[src/rtl/cmdbuilder_if.sv]
// Bundles the command request fields and the serial bit stream handshake.
// The master drives the command request and bitready; the slave returns the bit stream and status.
interface cmdbuilder_if;
  logic        start;
  logic [2:0]  cmd_sel;
  logic        dr;
  logic [1:0]  m;
  logic        trext;
  logic [1:0]  sel;
  logic [1:0]  session;
  logic        target;
  logic [3:0]  q;
  logic [2:0]  updn;
  logic [15:0] rn16;
  logic        bitready;
  logic        bitout;
  logic        bitvalid;
  logic        busy;
  logic        done;
  logic        err;

  // Handshake: a bit transfers on every rising edge where bitvalid && bitready.
  // bitout/bitvalid stay stable until that edge; bitready has no effect while bitvalid is low.
  modport master (
    output start, cmd_sel, dr, m, trext, sel, session, target, q, updn, rn16, bitready,
    input  bitout, bitvalid, busy, done, err
  );

  modport slave (
    input  start, cmd_sel, dr, m, trext, sel, session, target, q, updn, rn16, bitready,
    output bitout, bitvalid, busy, done, err
  );
endinterface

[src/rtl/cmdbuilder.sv]
// Serialises one reader command per start, MSB first, and appends CRC5 to Query and CRC16 to ReqRN.
// Define CMDTX_CRC16_EN to build in ReqRN and the CRC16 generator; without it, cmd_sel=6 is rejected.
module cmdbuilder (
  input  logic         clk,
  input  logic         reset,
  cmdbuilder_if.slave  bus,
  output logic [1:0]   state_dbg
);
  typedef enum logic [1:0] {S_IDLE = 2'd0, S_SEND = 2'd1, S_CRC = 2'd2, S_DONE = 2'd3} state_t;
  typedef enum logic [1:0] {CRC_NONE = 2'd0, CRC_5 = 2'd1, CRC_16 = 2'd2} crc_kind_t;

  state_t      state;
  crc_kind_t   crc_kind;
  logic [23:0] shreg;
  logic [4:0]  cnt;
  logic [4:0]  crc5;
  logic [4:0]  crc5_next;
  logic        hs;

  logic        cmd_ok;
  logic [23:0] frame;
  logic [4:0]  frame_len;
  crc_kind_t   frame_crc;

  assign state_dbg = state;
  assign hs        = bus.bitvalid && bus.bitready;
  assign crc5_next = {crc5[3:0], 1'b0} ^ ({5{crc5[4] ^ bus.bitout}} & 5'h09);

`ifdef CMDTX_CRC16_EN
  logic [15:0] crc16;
  logic [15:0] crc16_next;
  assign crc16_next = {crc16[14:0], 1'b0} ^ ({16{crc16[15] ^ bus.bitout}} & 16'h1021);
`endif

  // Payload is left-aligned in 24 bits so the MSB always leaves first.
  always_comb begin
    cmd_ok    = 1'b1;
    frame     = '0;
    frame_len = '0;
    frame_crc = CRC_NONE;
    case (bus.cmd_sel)
      3'd0: begin
        frame     = {2'b00, bus.session, 20'd0};
        frame_len = 5'd4;
      end
      3'd1: begin
        frame     = {2'b01, bus.rn16, 6'd0};
        frame_len = 5'd18;
      end
      3'd2: begin
        frame     = {4'b1000, bus.dr, bus.m, bus.trext, bus.sel, bus.session,
                     bus.target, bus.q, 7'd0};
        frame_len = 5'd17;
        frame_crc = CRC_5;
      end
      3'd3: begin
        frame     = {4'b1001, bus.session, bus.updn, 15'd0};
        frame_len = 5'd9;
      end
      3'd5: begin
        frame     = {8'b11000000, 16'd0};
        frame_len = 5'd8;
      end
`ifdef CMDTX_CRC16_EN
      3'd6: begin
        frame     = {8'b11000001, bus.rn16};
        frame_len = 5'd24;
        frame_crc = CRC_16;
      end
`endif
      default: cmd_ok = 1'b0;
    endcase
  end

  always_ff @(posedge clk) begin
    if (reset) begin
      state        <= S_IDLE;
      crc_kind     <= CRC_NONE;
      shreg        <= '0;
      cnt          <= '0;
      crc5         <= '0;
`ifdef CMDTX_CRC16_EN
      crc16        <= '0;
`endif
      bus.bitout   <= 1'b0;
      bus.bitvalid <= 1'b0;
      bus.busy     <= 1'b0;
      bus.done     <= 1'b0;
      bus.err      <= 1'b0;
    end else begin
      bus.done <= 1'b0;
      bus.err  <= 1'b0;
      case (state)
        S_IDLE: begin
          if (bus.start) begin
            if (cmd_ok) begin
              bus.bitout   <= frame[23];
              shreg        <= {frame[22:0], 1'b0};
              cnt          <= frame_len;
              crc_kind     <= frame_crc;
              crc5         <= 5'h09;
`ifdef CMDTX_CRC16_EN
              crc16        <= 16'hFFFF;
`endif
              bus.bitvalid <= 1'b1;
              bus.busy     <= 1'b1;
              state        <= S_SEND;
            end else begin
              bus.err <= 1'b1;
            end
          end
        end
        S_SEND: begin
          if (hs) begin
            crc5 <= crc5_next;
`ifdef CMDTX_CRC16_EN
            crc16 <= crc16_next;
`endif
            if (cnt == 5'd1) begin
              // Last payload bit: the first CRC bit follows on the very next cycle.
              case (crc_kind)
                CRC_5: begin
                  bus.bitout <= crc5_next[4];
                  shreg      <= {crc5_next[3:0], 20'd0};
                  cnt        <= 5'd5;
                  state      <= S_CRC;
                end
`ifdef CMDTX_CRC16_EN
                CRC_16: begin
                  bus.bitout <= ~crc16_next[15];
                  shreg      <= {~crc16_next[14:0], 9'd0};
                  cnt        <= 5'd16;
                  state      <= S_CRC;
                end
`endif
                default: begin
                  bus.bitout   <= 1'b0;
                  bus.bitvalid <= 1'b0;
                  bus.done     <= 1'b1;
                  state        <= S_DONE;
                end
              endcase
            end else begin
              bus.bitout <= shreg[23];
              shreg      <= {shreg[22:0], 1'b0};
              cnt        <= cnt - 5'd1;
            end
          end
        end
        S_CRC: begin
          if (hs) begin
            if (cnt == 5'd1) begin
              bus.bitout   <= 1'b0;
              bus.bitvalid <= 1'b0;
              bus.done     <= 1'b1;
              state        <= S_DONE;
            end else begin
              bus.bitout <= shreg[23];
              shreg      <= {shreg[22:0], 1'b0};
              cnt        <= cnt - 5'd1;
            end
          end
        end
        default: begin
          bus.busy <= 1'b0;
          state    <= S_IDLE;
        end
      endcase
    end
  end
endmodule

[src/flat_wrapper.sv]
// flat-port wrapper written by rule: the top's interface ports become plain ports
module cmdbuilder_flat 
  (clk, reset, state_dbg, bus_start, bus_cmd_sel, bus_dr, bus_m, bus_trext, bus_sel, bus_session, bus_target, bus_q, bus_updn, bus_rn16, bus_bitready, bus_bitout, bus_bitvalid, bus_busy, bus_done, bus_err);
  cmdbuilder_if bus_i ();
  input  logic clk;
  input  logic reset;
  output logic [1:0] state_dbg;
  input wire logic [$bits(bus_i.start)-1:0] bus_start;
  input wire logic [$bits(bus_i.cmd_sel)-1:0] bus_cmd_sel;
  input wire logic [$bits(bus_i.dr)-1:0] bus_dr;
  input wire logic [$bits(bus_i.m)-1:0] bus_m;
  input wire logic [$bits(bus_i.trext)-1:0] bus_trext;
  input wire logic [$bits(bus_i.sel)-1:0] bus_sel;
  input wire logic [$bits(bus_i.session)-1:0] bus_session;
  input wire logic [$bits(bus_i.target)-1:0] bus_target;
  input wire logic [$bits(bus_i.q)-1:0] bus_q;
  input wire logic [$bits(bus_i.updn)-1:0] bus_updn;
  input wire logic [$bits(bus_i.rn16)-1:0] bus_rn16;
  input wire logic [$bits(bus_i.bitready)-1:0] bus_bitready;
  output wire logic [$bits(bus_i.bitout)-1:0] bus_bitout;
  output wire logic [$bits(bus_i.bitvalid)-1:0] bus_bitvalid;
  output wire logic [$bits(bus_i.busy)-1:0] bus_busy;
  output wire logic [$bits(bus_i.done)-1:0] bus_done;
  output wire logic [$bits(bus_i.err)-1:0] bus_err;
  assign bus_i.start = bus_start;
  assign bus_i.cmd_sel = bus_cmd_sel;
  assign bus_i.dr = bus_dr;
  assign bus_i.m = bus_m;
  assign bus_i.trext = bus_trext;
  assign bus_i.sel = bus_sel;
  assign bus_i.session = bus_session;
  assign bus_i.target = bus_target;
  assign bus_i.q = bus_q;
  assign bus_i.updn = bus_updn;
  assign bus_i.rn16 = bus_rn16;
  assign bus_i.bitready = bus_bitready;
  assign bus_bitout = bus_i.bitout;
  assign bus_bitvalid = bus_i.bitvalid;
  assign bus_busy = bus_i.busy;
  assign bus_done = bus_i.done;
  assign bus_err = bus_i.err;
  cmdbuilder u_core (.clk(clk), .reset(reset), .bus(bus_i), .state_dbg(state_dbg));
endmodule
[config.mk]
export PLATFORM = ihp-sg13g2
export DESIGN_NAME = cmdbuilder_flat
export DESIGN_NICKNAME = d
export VERILOG_FILES = /design/src/rtl/cmdbuilder_if.sv /design/src/rtl/cmdbuilder.sv /design/src/flat_wrapper.sv
export SDC_FILE = /design/constraint.sdc
export NUM_CORES = 1
export LEC_CHECK = 0
export BUFFER_PORTS_ARGS = -buffer_cell sg13g2_buf_4
export CORE_UTILIZATION = 25
export CTS_CLUSTER_DIAMETER = 60
export DETAILED_ROUTE_END_ITERATION = 16
export GPL_ROUTABILITY_DRIVEN = 0
export SLEW_MARGIN = 20
export SYNTH_ARGS = -nofsm -noshare
export SYNTH_HDL_FRONTEND = slang
export SYNTH_SLANG_ARGS = --single-unit
[constraint.sdc]
create_clock -name clk -period 3.1 [get_ports clk]
set_input_delay 0 -clock clk [delete_from_list [all_inputs] [get_ports clk]]
set_output_delay 0 -clock clk [all_outputs]
set_load 0.005 [all_outputs]
[ihp-sg13g2_excerpts/config.mk]
# Excerpt of ihp-sg13g2/config.mk
# The design's config.mk overrides what is set with ?=.
export DONT_USE_CELLS += \
sg13g2_lgcp_1 \
sg13g2_sighold \
sg13g2_slgcp_1 \
sg13g2_dfrbp_2
export IO_PLACER_V ?= Metal2
export IO_PLACER_H ?= Metal3
export CORE_MARGIN ?= 17.5
export PLACE_DENSITY ?= 0.65
export MIN_ROUTING_LAYER    ?= Metal2
export MAX_ROUTING_LAYER    ?= Metal5
[ihp-sg13g2_excerpts/tech.lef]
# Excerpt of ihp-sg13g2/lef/sg13g2_tech.lef
LAYER Metal1
  TYPE ROUTING ;
  DIRECTION HORIZONTAL ;
  PITCH 0.42 ;
  WIDTH 0.16 ;
END Metal1
LAYER Metal2
  TYPE ROUTING ;
  DIRECTION VERTICAL ;
  PITCH 0.48 ;
  WIDTH 0.20 ;
END Metal2
LAYER Metal3
  TYPE ROUTING ;
  DIRECTION HORIZONTAL ;
  PITCH 0.42 ;
  WIDTH 0.20 ;
END Metal3
LAYER Metal4
  TYPE ROUTING ;
  DIRECTION VERTICAL ;
  PITCH 0.48 ;
  WIDTH 0.20 ;
END Metal4
LAYER Metal5
  TYPE ROUTING ;
  DIRECTION HORIZONTAL ;
  PITCH 0.42 ;
  WIDTH 0.20 ;
END Metal5
# Excerpt of ihp-sg13g2/lef/sg13g2_stdcell.lef
SITE CoreSite
  CLASS CORE ;
  SIZE 0.48 BY 3.78 ;
END CoreSite
[ihp-sg13g2_excerpts/setRC.tcl]
# Excerpt of ihp-sg13g2/setRC.tcl
# Resistance in kohm and capacitance in pF, per um of wire. Final timing uses extracted values instead.
set_layer_rc -layer Metal2 -resistance 2.53519E-03 -capacitance 1.69121E-04
set_layer_rc -layer Metal3 -resistance 1.54329E-03 -capacitance 1.82832E-04
set_layer_rc -layer Metal4 -resistance 6.31424E-04 -capacitance 1.66454E-04
set_layer_rc -layer Metal5 -resistance 6.84051E-04 -capacitance 8.57431E-05
set_wire_rc -signal -resistance 2.07259E-03 -capacitance 1.73072E-04
set_wire_rc -clock -resistance 2.48603E-03 -capacitance 1.44812E-04
[ihp-sg13g2_excerpts/cells.lib]
/* Parts of the Liberty data used for synthesis and timing (excerpt, values as in the source).
   Cells: for some kinds of gate, the type with the most total area after synthesis of the first
   run. Some cells of the worst setup path after layout of the first run are included. Some of that
   path's arcs have their delay table, with only the index points near the path's slews and loads.
   Where several tables fit an arc's edges, the slowest sets its delay; tables that set no delay on
   this path are left out. The other tables are samples, cut to their first index points. Everything
   else is left out. */
/* ihp-sg13g2/lib/sg13g2_stdcell_typ_1p20V_25C.lib */
library (sg13g2_stdcell_typ_1p20V_25C) {
  delay_model : table_lookup;
  capacitive_load_unit (1,pf);
  leakage_power_unit : "1pW";
  time_unit : "1ns";
  voltage_unit : "1V";
  nom_temperature : 25;
  nom_voltage : 1.2;
  operating_conditions (sg13g2_stdcell_typ_1p20V_25C) {
    process : 1;
    temperature : 25;
    voltage : 1.2;
  }
  power_lut_template (POWER_7x7ds1) {
    variable_1 : input_transition_time;
    variable_2 : total_output_net_capacitance;
  }
  lu_table_template (TIMING_DELAY_7x7ds1) {
    variable_1 : input_net_transition;
    variable_2 : total_output_net_capacitance;
  }
  power_lut_template (passive_POWER_7x1ds1) {
    variable_1 : input_transition_time;
  }
  cell (sg13g2_a221oi_1) {
    area : 14.5152;
    cell_leakage_power : 157.856;
    pin (Y) {
      direction : "output";
      function : "!((A1*A2)+(B1*B2)+C1)";
      timing () {
        related_pin : "C1";
        timing_sense : negative_unate;
        timing_type : combinational;
        when : "(!A1 * !A2 * B1 * !B2)";
        cell_rise (TIMING_DELAY_7x7ds1) {
          index_1 ("0.0186, 0.0966, 0.174, 0.3294");
          index_2 ("0.001, 0.0234, 0.039");
          values ( \
            "0.0608354, 0.227885, 0.341697", \
            "0.0892334, 0.26018, 0.37449", \
            "0.109292, 0.292247, 0.406441", \
            "0.137198, 0.353747, 0.473468" \
          );
        }
      }
      internal_power () {
        related_pin : "C1";
        rise_power (POWER_7x7ds1) {
          index_1 ("0.0186, 0.0966");
          index_2 ("0.001, 0.0234, 0.039");
          values ( \
            "0.00379407, 0.00411218, 0.00411324", \
            "0.0036482, 0.00386888, 0.00390409" \
          );
        }
      }
    }
    pin (A1) {
      direction : "input";
      capacitance : 0.00296655;
    }
    pin (A2) {
      direction : "input";
      capacitance : 0.00300247;
    }
    pin (B1) {
      direction : "input";
      capacitance : 0.00292453;
    }
    pin (B2) {
      direction : "input";
      capacitance : 0.00302059;
    }
    pin (C1) {
      direction : "input";
      capacitance : 0.0028559;
    }
  }
  cell (sg13g2_buf_1) {
    area : 7.2576;
    pin (X) {
      direction : "output";
      function : "A";
      timing () {
        related_pin : "A";
        timing_sense : positive_unate;
        timing_type : combinational;
        cell_fall (TIMING_DELAY_7x7ds1) {
          index_1 ("0.0186, 0.0966, 0.174, 0.3294, 0.6408");
          index_2 ("0.0234, 0.039, 0.0648");
          values ( \
            "0.107891, 0.142774, 0.200168", \
            "0.142136, 0.177085, 0.234525", \
            "0.163464, 0.198522, 0.256115", \
            "0.194589, 0.229552, 0.287209", \
            "0.237272, 0.27227, 0.32979" \
          );
        }
      }
    }
    pin (A) {
      direction : "input";
      capacitance : 0.00226339;
    }
  }
  cell (sg13g2_dfrbpq_1) {
    area : 48.9888;
    cell_leakage_power : 510.516;
    pin (Q) {
      direction : "output";
      function : "IQ";
      timing () {
        related_pin : "CLK";
        timing_sense : non_unate;
        timing_type : rising_edge;
        cell_fall (TIMING_DELAY_7x7ds1) {
          index_1 ("0.0186, 0.0966");
          index_2 ("0.001, 0.0234");
          values ( \
            "0.154285, 0.209118", \
            "0.191894, 0.246853" \
          );
        }
      }
    }
    pin (CLK) {
      direction : "input";
      capacitance : 0.00276968;
      internal_power () {
        rise_power (passive_POWER_7x1ds1) {
          index_1 ("0.0186, 0.0966, 0.174");
          values ( \
            "0.0110468, 0.0106605, 0.0106869" \
          );
        }
      }
    }
    pin (D) {
      direction : "input";
      capacitance : 0.00141962;
    }
    pin (RESET_B) {
      direction : "input";
      capacitance : 0.00508666;
    }
    ff (IQ,IQN) {
      clear : "RESET_B'";
      clocked_on : "CLK";
      next_state : "D";
    }
  }
  cell (sg13g2_inv_8) {
    area : 18.144;
    pin (Y) {
      direction : "output";
      function : "!(A)";
      timing () {
        related_pin : "A";
        timing_sense : negative_unate;
        timing_type : combinational;
        cell_rise (TIMING_DELAY_7x7ds1) {
          index_1 ("0.0966, 0.174");
          index_2 ("0.001, 0.1872, 0.312");
          values ( \
            "0.0300496, 0.127015, 0.172225", \
            "0.0366033, 0.160663, 0.211124" \
          );
        }
      }
    }
    pin (A) {
      direction : "input";
      capacitance : 0.0224507;
    }
  }
  cell (sg13g2_nand2_1) {
    area : 7.2576;
    cell_leakage_power : 81.2456;
    pin (Y) {
      direction : "output";
      function : "!(A*B)";
    }
    pin (A) {
      direction : "input";
      capacitance : 0.00288593;
    }
    pin (B) {
      direction : "input";
      capacitance : 0.00297812;
    }
  }
  cell (sg13g2_nand3b_1) {
    area : 12.7008;
    pin (Y) {
      direction : "output";
      function : "!(!A_N*B*C)";
      timing () {
        related_pin : "B";
        timing_sense : negative_unate;
        timing_type : combinational;
        cell_fall (TIMING_DELAY_7x7ds1) {
          index_1 ("0.0186, 0.0966, 0.174");
          index_2 ("0.0234, 0.039, 0.0648");
          values ( \
            "0.19242, 0.285745, 0.439816", \
            "0.225939, 0.319727, 0.47418", \
            "0.25704, 0.352557, 0.507577" \
          );
        }
      }
    }
    pin (A_N) {
      direction : "input";
      capacitance : 0.00222256;
    }
    pin (B) {
      direction : "input";
      capacitance : 0.00297309;
    }
    pin (C) {
      direction : "input";
      capacitance : 0.00298984;
    }
  }
  cell (sg13g2_nor3_2) {
    area : 16.3296;
    pin (Y) {
      direction : "output";
      function : "!(A+B+C)";
      timing () {
        related_pin : "C";
        timing_sense : negative_unate;
        timing_type : combinational;
        cell_fall (TIMING_DELAY_7x7ds1) {
          index_1 ("0.174, 0.3294");
          index_2 ("0.001, 0.0468, 0.078");
          values ( \
            "0.0543906, 0.156197, 0.200116", \
            "0.0677191, 0.208145, 0.264289" \
          );
        }
      }
    }
    pin (A) {
      direction : "input";
      capacitance : 0.00575969;
    }
    pin (B) {
      direction : "input";
      capacitance : 0.0057518;
    }
    pin (C) {
      direction : "input";
      capacitance : 0.00557185;
    }
  }
  cell (sg13g2_o21ai_1) {
    area : 9.072;
    cell_leakage_power : 126.64;
    pin (Y) {
      direction : "output";
      function : "!((A1+A2)*B1)";
      timing () {
        related_pin : "A1";
        timing_sense : negative_unate;
        timing_type : combinational;
        cell_rise (TIMING_DELAY_7x7ds1) {
          index_1 ("0.174, 0.3294");
          index_2 ("0.001, 0.0234");
          values ( \
            "0.113884, 0.283765", \
            "0.14018, 0.334521" \
          );
        }
      }
    }
    pin (A1) {
      direction : "input";
      capacitance : 0.00337155;
    }
    pin (A2) {
      direction : "input";
      capacitance : 0.0033406;
    }
    pin (B1) {
      direction : "input";
      capacitance : 0.00320963;
    }
  }
}
==> Cells and area after synthesis of the first run, for the excerpt's cell types <==
{ "synth_cells_by_type": {"columns": ["cell_type", "count", "total_area_um2"], "rows": [
  ["dfrbpq_1", 35, 1714.6],
  ["a221oi_1", 19, 275.8],
  ["nand2_1", 29, 210.5],
  ["o21ai_1", 22, 199.6],
  ["buf_1", 10, 72.6],
  ["nor3_2", 3, 49.0],
  ["nand3b_1", 2, 25.4],
  ["inv_8", 1, 18.1],
  ["other types (22)", 160, 1596.1],
  ["all cells", 281, 4161.7]
]} }

==> Slew, load and delay along the final worst setup path of the first run <==
With extracted wires. A load is pins plus wire; the timer also models wire resistance, so a delay can differ from the table's value at that load.
{ "layout_path_start": {"path_kind": "register to register", "launch_clk_at_ns": 0.2300} }
{ "layout_path_arcs": {"columns": ["cell_type", "pins", "edge_in_out", "input_wire_delay_ns", "input_slew_ns", "output_load_pF", "arc_delay_ns", "t_out_ns"], "rows": [
  ["dfrbpq_1", "CLK to Q", "rise to fall", 0.0000, 0.0381, 0.0122, 0.1910, 0.4211],
  ["buf_1", "A to X", "fall to fall", 0.0001, 0.0457, 0.0529, 0.1851, 0.6063],
  ["inv_8", "A to Y", "fall to rise", 0.0006, 0.1678, 0.0222, 0.0499, 0.6568],
  ["nand3b_1", "B to Y", "rise to fall", 0.0001, 0.0415, 0.0244, 0.2084, 0.8653],
  ["o21ai_1", "A1 to Y", "fall to rise", 0.0002, 0.2197, 0.0126, 0.2130, 1.0785],
  ["nand3_1", "A to Y", "rise to fall", 0.0002, 0.1686, 0.0392, 0.3463, 1.4249],
  ["buf_1", "A to X", "fall to fall", 0.0003, 0.3401, 0.0337, 0.2189, 1.6440],
  ["buf_1", "A to X", "fall to fall", 0.0003, 0.1126, 0.0349, 0.1722, 1.8165],
  ["a221oi_1", "C1 to Y", "fall to rise", 0.0004, 0.1139, 0.0100, 0.1632, 1.9800],
  ["nor3_2", "C to Y", "rise to fall", 0.0002, 0.1901, 0.0041, 0.0630, 2.0432]
]} }
{ "layout_path_end": {"arrival_time_ns": 2.0433, "required_time_ns": 3.2102, "path_slack_ns": 1.1669} }

==> results of run 1 <==
-- worst paths after layout --
path                       startpoint               end  slack (ns)  cells after the start
hold reg to reg      u_core.shreg[20]  u_core.shreg[21]        0.30                      2
hold / removal              bus_start    u_core.bus.err        0.03                      3
setup / recovery  u_core.state_dbg[1]   u_core.shreg[8]        1.17                      9
setup reg to reg  u_core.state_dbg[1]   u_core.shreg[8]        1.17                      9
-- cells in the mapped netlist (all sizes together) --
library cell  number
and3               4
nor4               1
nand3b             2
nor2b              7
dfrbpq            35
and2               5
nand3              8
nand2             29
tiehi              1
a22oi             15
xor2               2
nand4              2
mux2               5
nand2b             8
or2                2
a221oi            19
buf               21
nor3              16
nor2              27
inv               20
o21ai             22
xnor2              4
a21oi             26
-- power by group through the flow --
stage               Sequential (mW)  Clock [mW]  Combinational (mW)
CTS                           0.663       0.231               0.166
global route                  0.665       0.251               0.185
detailed placement            0.670           0               0.163
global placement              0.670           0               0.161
floorplan                     0.665           0               0.114
finish                        0.663       0.223               0.167
-- repair_timing --
item,4_1_cts,5_1_grt
hold buffers,2,0
gates resized for setup,0,0
hold endpoints to repair,3,0
-- through the flow --
step	utilization [%]	total power [mW]	instances
global placement	30.73	0.8309	362
finish	31.92	1.052	378
CTS	31.92	1.060	378
floorplan	-	0.7797	315
detailed placement	30.73	0.8336	362
global route	31.92	1.101	378
-- per-layer routing --
layer | part of all wire (%) | wire, um
Metal5 | 0 | 0
Metal2 | 50 | 4644
Metal4 | 3.9 | 361
Metal3 | 46 | 4236
-- layout make-up --
type | count | area (um2)
repair buffers | 70 | 852.8
clock buffers | 9 | 130.6
clock inverters | 5 | 27.22
tie cells | 35 | 254.0
flip-flops and latches | 35 | 1715
inverters | 20 | 121.6
fillers | 1108 | 10920
multi-input cells | 204 | 2021
-- state kept, by name, indices dropped and copies added, names as in the netlist, 2 cells and up --
register,cells
u_core.crc5,5
u_core.shreg,17
u_core.cnt,5
u_core.state_dbg,2
-- critical path: cells and delay by family, from the launching register on --
| family | cells | cell delay (ns) |
|---|---|---|
| flops | 1 | 0.19 |
| simple gates | 3 | 0.62 |
| compound gates | 2 | 0.37 |
| buf+inv | 4 | 0.63 |
-- cells by family (layout without fill, tap and decap cells) --
group	Yosys count	in the layout	share of synthesized area, %
AO/OA/AOI/OAI	82	82	21.00
XOR/XNOR	6	6	2.093
buffers and inverters	41	104	10.07
flip-flops	35	35	41.20
multiplexers	5	5	2.180
other	1	35	0.1744
AND/OR/NAND/NOR	111	111	23.28
==> impl_metrics.env, run 1 <==
export IMPL_cts_buffers_inserted=9
export IMPL_hold_violations=0
export IMPL_synthCells=281
export IMPL_ys_warn_count=1
export IMPL_crit_top_cell="buf_1"
export IMPL_cellLeakagePower_nw=697.7
export IMPL_p_int_uw=836.0
export IMPL_vias_per_cell=6.003
export IMPL_clkPwrFrac_pct=21.2
export IMPL_cap_violations=0
export IMPL_cts_root_buf="buf_4"
export IMPL_post_place_ws_ns=1.243
export IMPL_start_util_pct=25.94
export IMPL_gr_total_overflow=0
export IMPL_final_cell_mix="buf_4 (54), dfrbpq_1 (35), tiehi (35)"
export IMPL_seq_power_share_pct=63.0
export IMPL_antenna_found_initial=0
export IMPL_yosys_area_top_type="dfrbpq_1"
export IMPL_postCtsSetupRepairBufs=0
export IMPL_setup_viol=0
export IMPL_netlist_top_cells_area="dfrbpq_1 (41%), a221oi_1 (6.6%), a21oi_1 (5.7%)"
export IMPL_cp_slowest_cell="nand3_1"
export IMPL_rows=33
export IMPL_power_frac_comb_pct=15.8
export IMPL_die_w_um=164.0
export IMPL_route_detailed_drc=0
export IMPL_final_area_mm2=0.005122
export IMPL_ys_seq_area_share_pct=41.20
export IMPL_syn_to_final_growth_pct=23.06
export IMPL_path_class="flop to flop"
export IMPL_post_route_min_period_ns=1.933
export IMPL_crit_arrival_ns=2.04
export IMPL_yosysUniqueCellTypes=30
export IMPL_grt_use_metal4_pct=0.1021
export IMPL_skew_ns=0.004796
export IMPL_grt_pass1_vias=2313
export IMPL_io_buffers=45
export IMPL_routed_wl_um=9242
export IMPL_crit_required_ns=3.21
export IMPL_syn_area_per_cell_um2=14.81
export IMPL_hpwl_um=7459
export IMPL_post_drt_wl_per_cell_um=24.45
export IMPL_syn_cell_area_mm2=0.004162
export IMPL_clock_sinks=35
export IMPL_drv_fanout=0
export IMPL_core_mm2=0.01605
export IMPL_firstDrtPassIters=4
export IMPL_well_tap_count=0
export IMPL_drive_above_1_share_pct=15.87
export IMPL_switching_share_pct=20.49
export IMPL_max_vdd_ir_drop_mv=3.134
export IMPL_grt_use_metal3_pct=7.960
export IMPL_cp_end_kind="flop"
export IMPL_die_area_mm2=0.02691
export IMPL_grt_start_max_net_pins=9
export IMPL_worst_pin_slew_ns=0.4128
export IMPL_outcome="finished clean"
export IMPL_powerDensity_mw_per_mm2=205.4
export IMPL_worst_slack_ns=1.167
export IMPL_crit_path_max_incr_delay_ns=0.35
export IMPL_cts_tree="done"
export IMPL_drt_iter0_markers=124
export IMPL_grt_busiest_layer="Metal2"
export IMPL_insertion_delay_ns=0.23
export IMPL_slew_headroom_pct=83.54
export IMPL_final_nets=414
export IMPL_cp_start_kind="flop"
export IMPL_cp_max_fo=8
export IMPL_h_tree_depth=3
export IMPL_metal2_usage_pct=12.06
export IMPL_synth_seq_cells=35
export IMPL_path_cells="buf_1 -> inv_8 -> nand3b_1 -> o21ai_1 -> nand3_1 -> buf_1 -> buf_1 -> a221oi_1 -> nor3_2"
export IMPL_grt_pass1_wl_um=14740
export IMPL_cts_path_max_buffers=2
export IMPL_ios=46
export IMPL_fp_dieH_um=164.0
export IMPL_p_sw_uw=215.6
export IMPL_rsz0062_at_grt="false"
export IMPL_max_freq_ghz=0.5173
export IMPL_place_area_mm2=0.004932
export IMPL_vias=2269
export IMPL_slew_violations=0
export IMPL_n_antenna_cell=0
export IMPL_grt_total_usage_pct=4.923
export IMPL_synth_top_cell_area_share_pct=41.20
export IMPL_period_share_pct=62.36
export IMPL_hold_class="input port to flop"
export IMPL_clk_transition_reported_paths_ns=0.04
export IMPL_holdWs_ns=0.03298
export IMPL_layout_commonest_cell="buf_4"
export IMPL_drtAntennaViolNets=0
export IMPL_fin_setup_tns_ns=0
Note: power is estimated with default switching activity, not from simulation.
==> run 2: changes to the inputs <==
==> constraint.sdc (replaced) <==
create_clock -name clk -period 1.9 [get_ports clk]
set_input_delay 0 -clock clk [delete_from_list [all_inputs] [get_ports clk]]
set_output_delay 0 -clock clk [all_outputs]
set_load 0.005 [all_outputs]
==> impl_metrics.env, run 2 (synthesis results as in run 1) <==
export IMPL_cp_max_fo=8
export IMPL_rows=33
export IMPL_cellLeakagePower_nw=703.2
export IMPL_core_mm2=0.01605
export IMPL_worstReg2RegStart="u_core.state_dbg[0]"
export IMPL_final_cell_mix="buf_4 (54), dfrbpq_1 (35), tiehi (35)"
export IMPL_n_antenna_cell=0
export IMPL_clk_transition_reported_paths_ns=0.04
export IMPL_reg2reg_to="u_core.shreg[16]"
export IMPL_grt_use_metal3_pct=7.973
export IMPL_power_frac_comb_pct=16.1
export IMPL_outcome="finished clean"
export IMPL_start_util_pct=25.94
export IMPL_worst_pin_slew_ns=0.3731
export IMPL_p_sw_uw=354.2
export IMPL_cts_root_buf="buf_4"
export IMPL_ios=46
export IMPL_drtAntennaViolNets=0
export IMPL_fp_dieH_um=164.0
export IMPL_p_int_mw=1.369
export IMPL_grt_total_usage_pct=4.815
export IMPL_path_class="flop to flop"
export IMPL_largest_reg_flops=17
export IMPL_cp_end_kind="flop"
export IMPL_well_tap_count=0
export IMPL_postCtsSetupRepairBufs=0
export IMPL_hold_class="input port to flop"
export IMPL_worstRegToRegCells=7
export IMPL_io_buffers=45
export IMPL_max_freq_ghz=0.6464
export IMPL_firstDrtPassIters=4
export IMPL_antenna_found_initial=0
export IMPL_die_area_mm2=0.02691
export IMPL_drv_fanout=0
export IMPL_hold_depth=3
export IMPL_largestRegisters="u_core.shreg: 17 flops, u_core.cnt: 5 flops, u_core.crc5: 5 flops"
export IMPL_grt_start_max_net_pins=9
export IMPL_rsz0062_at_grt="false"
export IMPL_cts_tree="done"
export IMPL_wl_metal3_um=4192
export IMPL_grt_use_metal4_pct=0
export IMPL_vias_per_cell=5.833
export IMPL_cts_repair_resized=0
export IMPL_grt_pass1_wl_um=14360
export IMPL_slew_violations=0
export IMPL_nFillCells=1073
export IMPL_drt_iter0_markers=117
export IMPL_max_vdd_ir_drop_mv=6.006
export IMPL_skew_ns=0.007152
export IMPL_wl_metal2_um=4860
export IMPL_cts_path_max_buffers=2
export IMPL_switching_share_pct=20.55
export IMPL_hold_violations=0
export IMPL_crit_required_ns=1.99
export IMPL_drive_above_1_share_pct=16.71
export IMPL_powerDensity_mw_per_mm2=333.1
export IMPL_regToRegSetupSlack_ns=0.35
export IMPL_layout_commonest_cell="buf_4"
export IMPL_cts_buffers_inserted=9
export IMPL_h_tree_depth=3
export IMPL_place_area_mm2=0.004968
export IMPL_post_drt_wl_per_cell_um=23.98
export IMPL_grt_pass1_vias=2338
export IMPL_hpwl_um=7457
export IMPL_grt_busiest_layer="Metal2"
export IMPL_fin_setup_tns_ns=0
export IMPL_cp_start_kind="flop"
export IMPL_cap_violations=0
export IMPL_setup_viol=0
export IMPL_min_from="bus_cmd_sel[0]"
export IMPL_vias=2234
export IMPL_final_area_mm2=0.005175
export IMPL_holdWs_ns=0.04172
export IMPL_period_share_pct=81.42
export IMPL_metal4WireLength_um=131
export IMPL_routed_wl_um=9184
export IMPL_seq_power_share_pct=62.7
export IMPL_slew_headroom_pct=85.12
export IMPL_route_detailed_drc=0
export IMPL_post_route_min_period_ns=1.547
export IMPL_syn_to_final_growth_pct=24.32
export IMPL_insertion_delay_ns=0.23
export IMPL_holdPathEnd="u_core.crc_kind[0]"
export IMPL_clock_sinks=35
export IMPL_crit_arrival_ns=1.64
export IMPL_clkPwrFrac_pct=21.2
export IMPL_largest_register="u_core.shreg"
export IMPL_metal2_usage_pct=11.65
export IMPL_die_w_um=164.0
export IMPL_final_nets=419
export IMPL_gr_total_overflow=0
## run 2: layout make-up
cell class	instances	area (um2)	share of cell area [%]
Timing Repair Buffer	75	905.4	17.50
Sequential cell	35	1715	33.13
Inverter	20	121.6	2.349
Clock buffer	9	130.6	2.525
Tie cell	35	254.0	4.909
Multi-Input combinational cell	204	2021	39.06
Clock inverter	5	27.22	0.5259
## run 2: power groups by stage
| stage | Sequential (mW) | Clock (mW) | Combinational, mW |
|---|---|---|---|
| floorplan | 1.09 | 0 | 0.187 |
| global placement | 1.09 | 0 | 0.268 |
| detailed placement | 1.09 | 0 | 0.271 |
| CTS | 1.08 | 0.376 | 0.276 |
| global route | 1.08 | 0.409 | 0.308 |
| finish | 1.08 | 0.365 | 0.278 |
## run 2: through the flow
stage	setup WS [ns]	utilization (%)	cells	power [mW]
2_1_floorplan	0.7030	-	315	1.272
3_3_place_gp	0.4093	30.96	366	1.360
3_5_place_dp	0.3788	30.96	366	1.364
4_1_cts	0.3416	32.25	383	1.733
5_1_grt	0.1832	32.25	383	1.801
6_report	0.3529	32.25	383	1.724
## run 2: how the worst max path moves through the flow
stage | startpoint | to | slack, ns
floorplan | u_core.state_dbg[1] | u_core.shreg[20] | 0.70
global placement | u_core.state_dbg[1] | u_core.shreg[7] | 0.41
detailed placement | u_core.state_dbg[0] | u_core.shreg[16] | 0.38
CTS | u_core.state_dbg[0] | u_core.shreg[16] | 0.34
global route | u_core.state_dbg[0] | u_core.shreg[7] | 0.18
finish | u_core.state_dbg[0] | u_core.shreg[16] | 0.35
## run 2: critical path, cell delays in order, from the launching register on
cell      delay [ns]
dfrbpq_1        0.21
buf_1           0.16
buf_2           0.16
nand2_1         0.13
o21ai_1         0.34
buf_1           0.19
a221oi_1        0.11
nor3_1          0.11
## run 2: layer usage
metal,vias to the layer above,part of all wire [%]
Metal3,34,46
Metal4,0,1.4
Metal2,1014,53
Metal5,-,0
Metal1,1186,-
## run 2: timing repair
item / in CTS / in global routing
hold buffers: 3 / 0
setup endpoints to repair: 0 / 0
hold endpoints to repair: 4 / 0
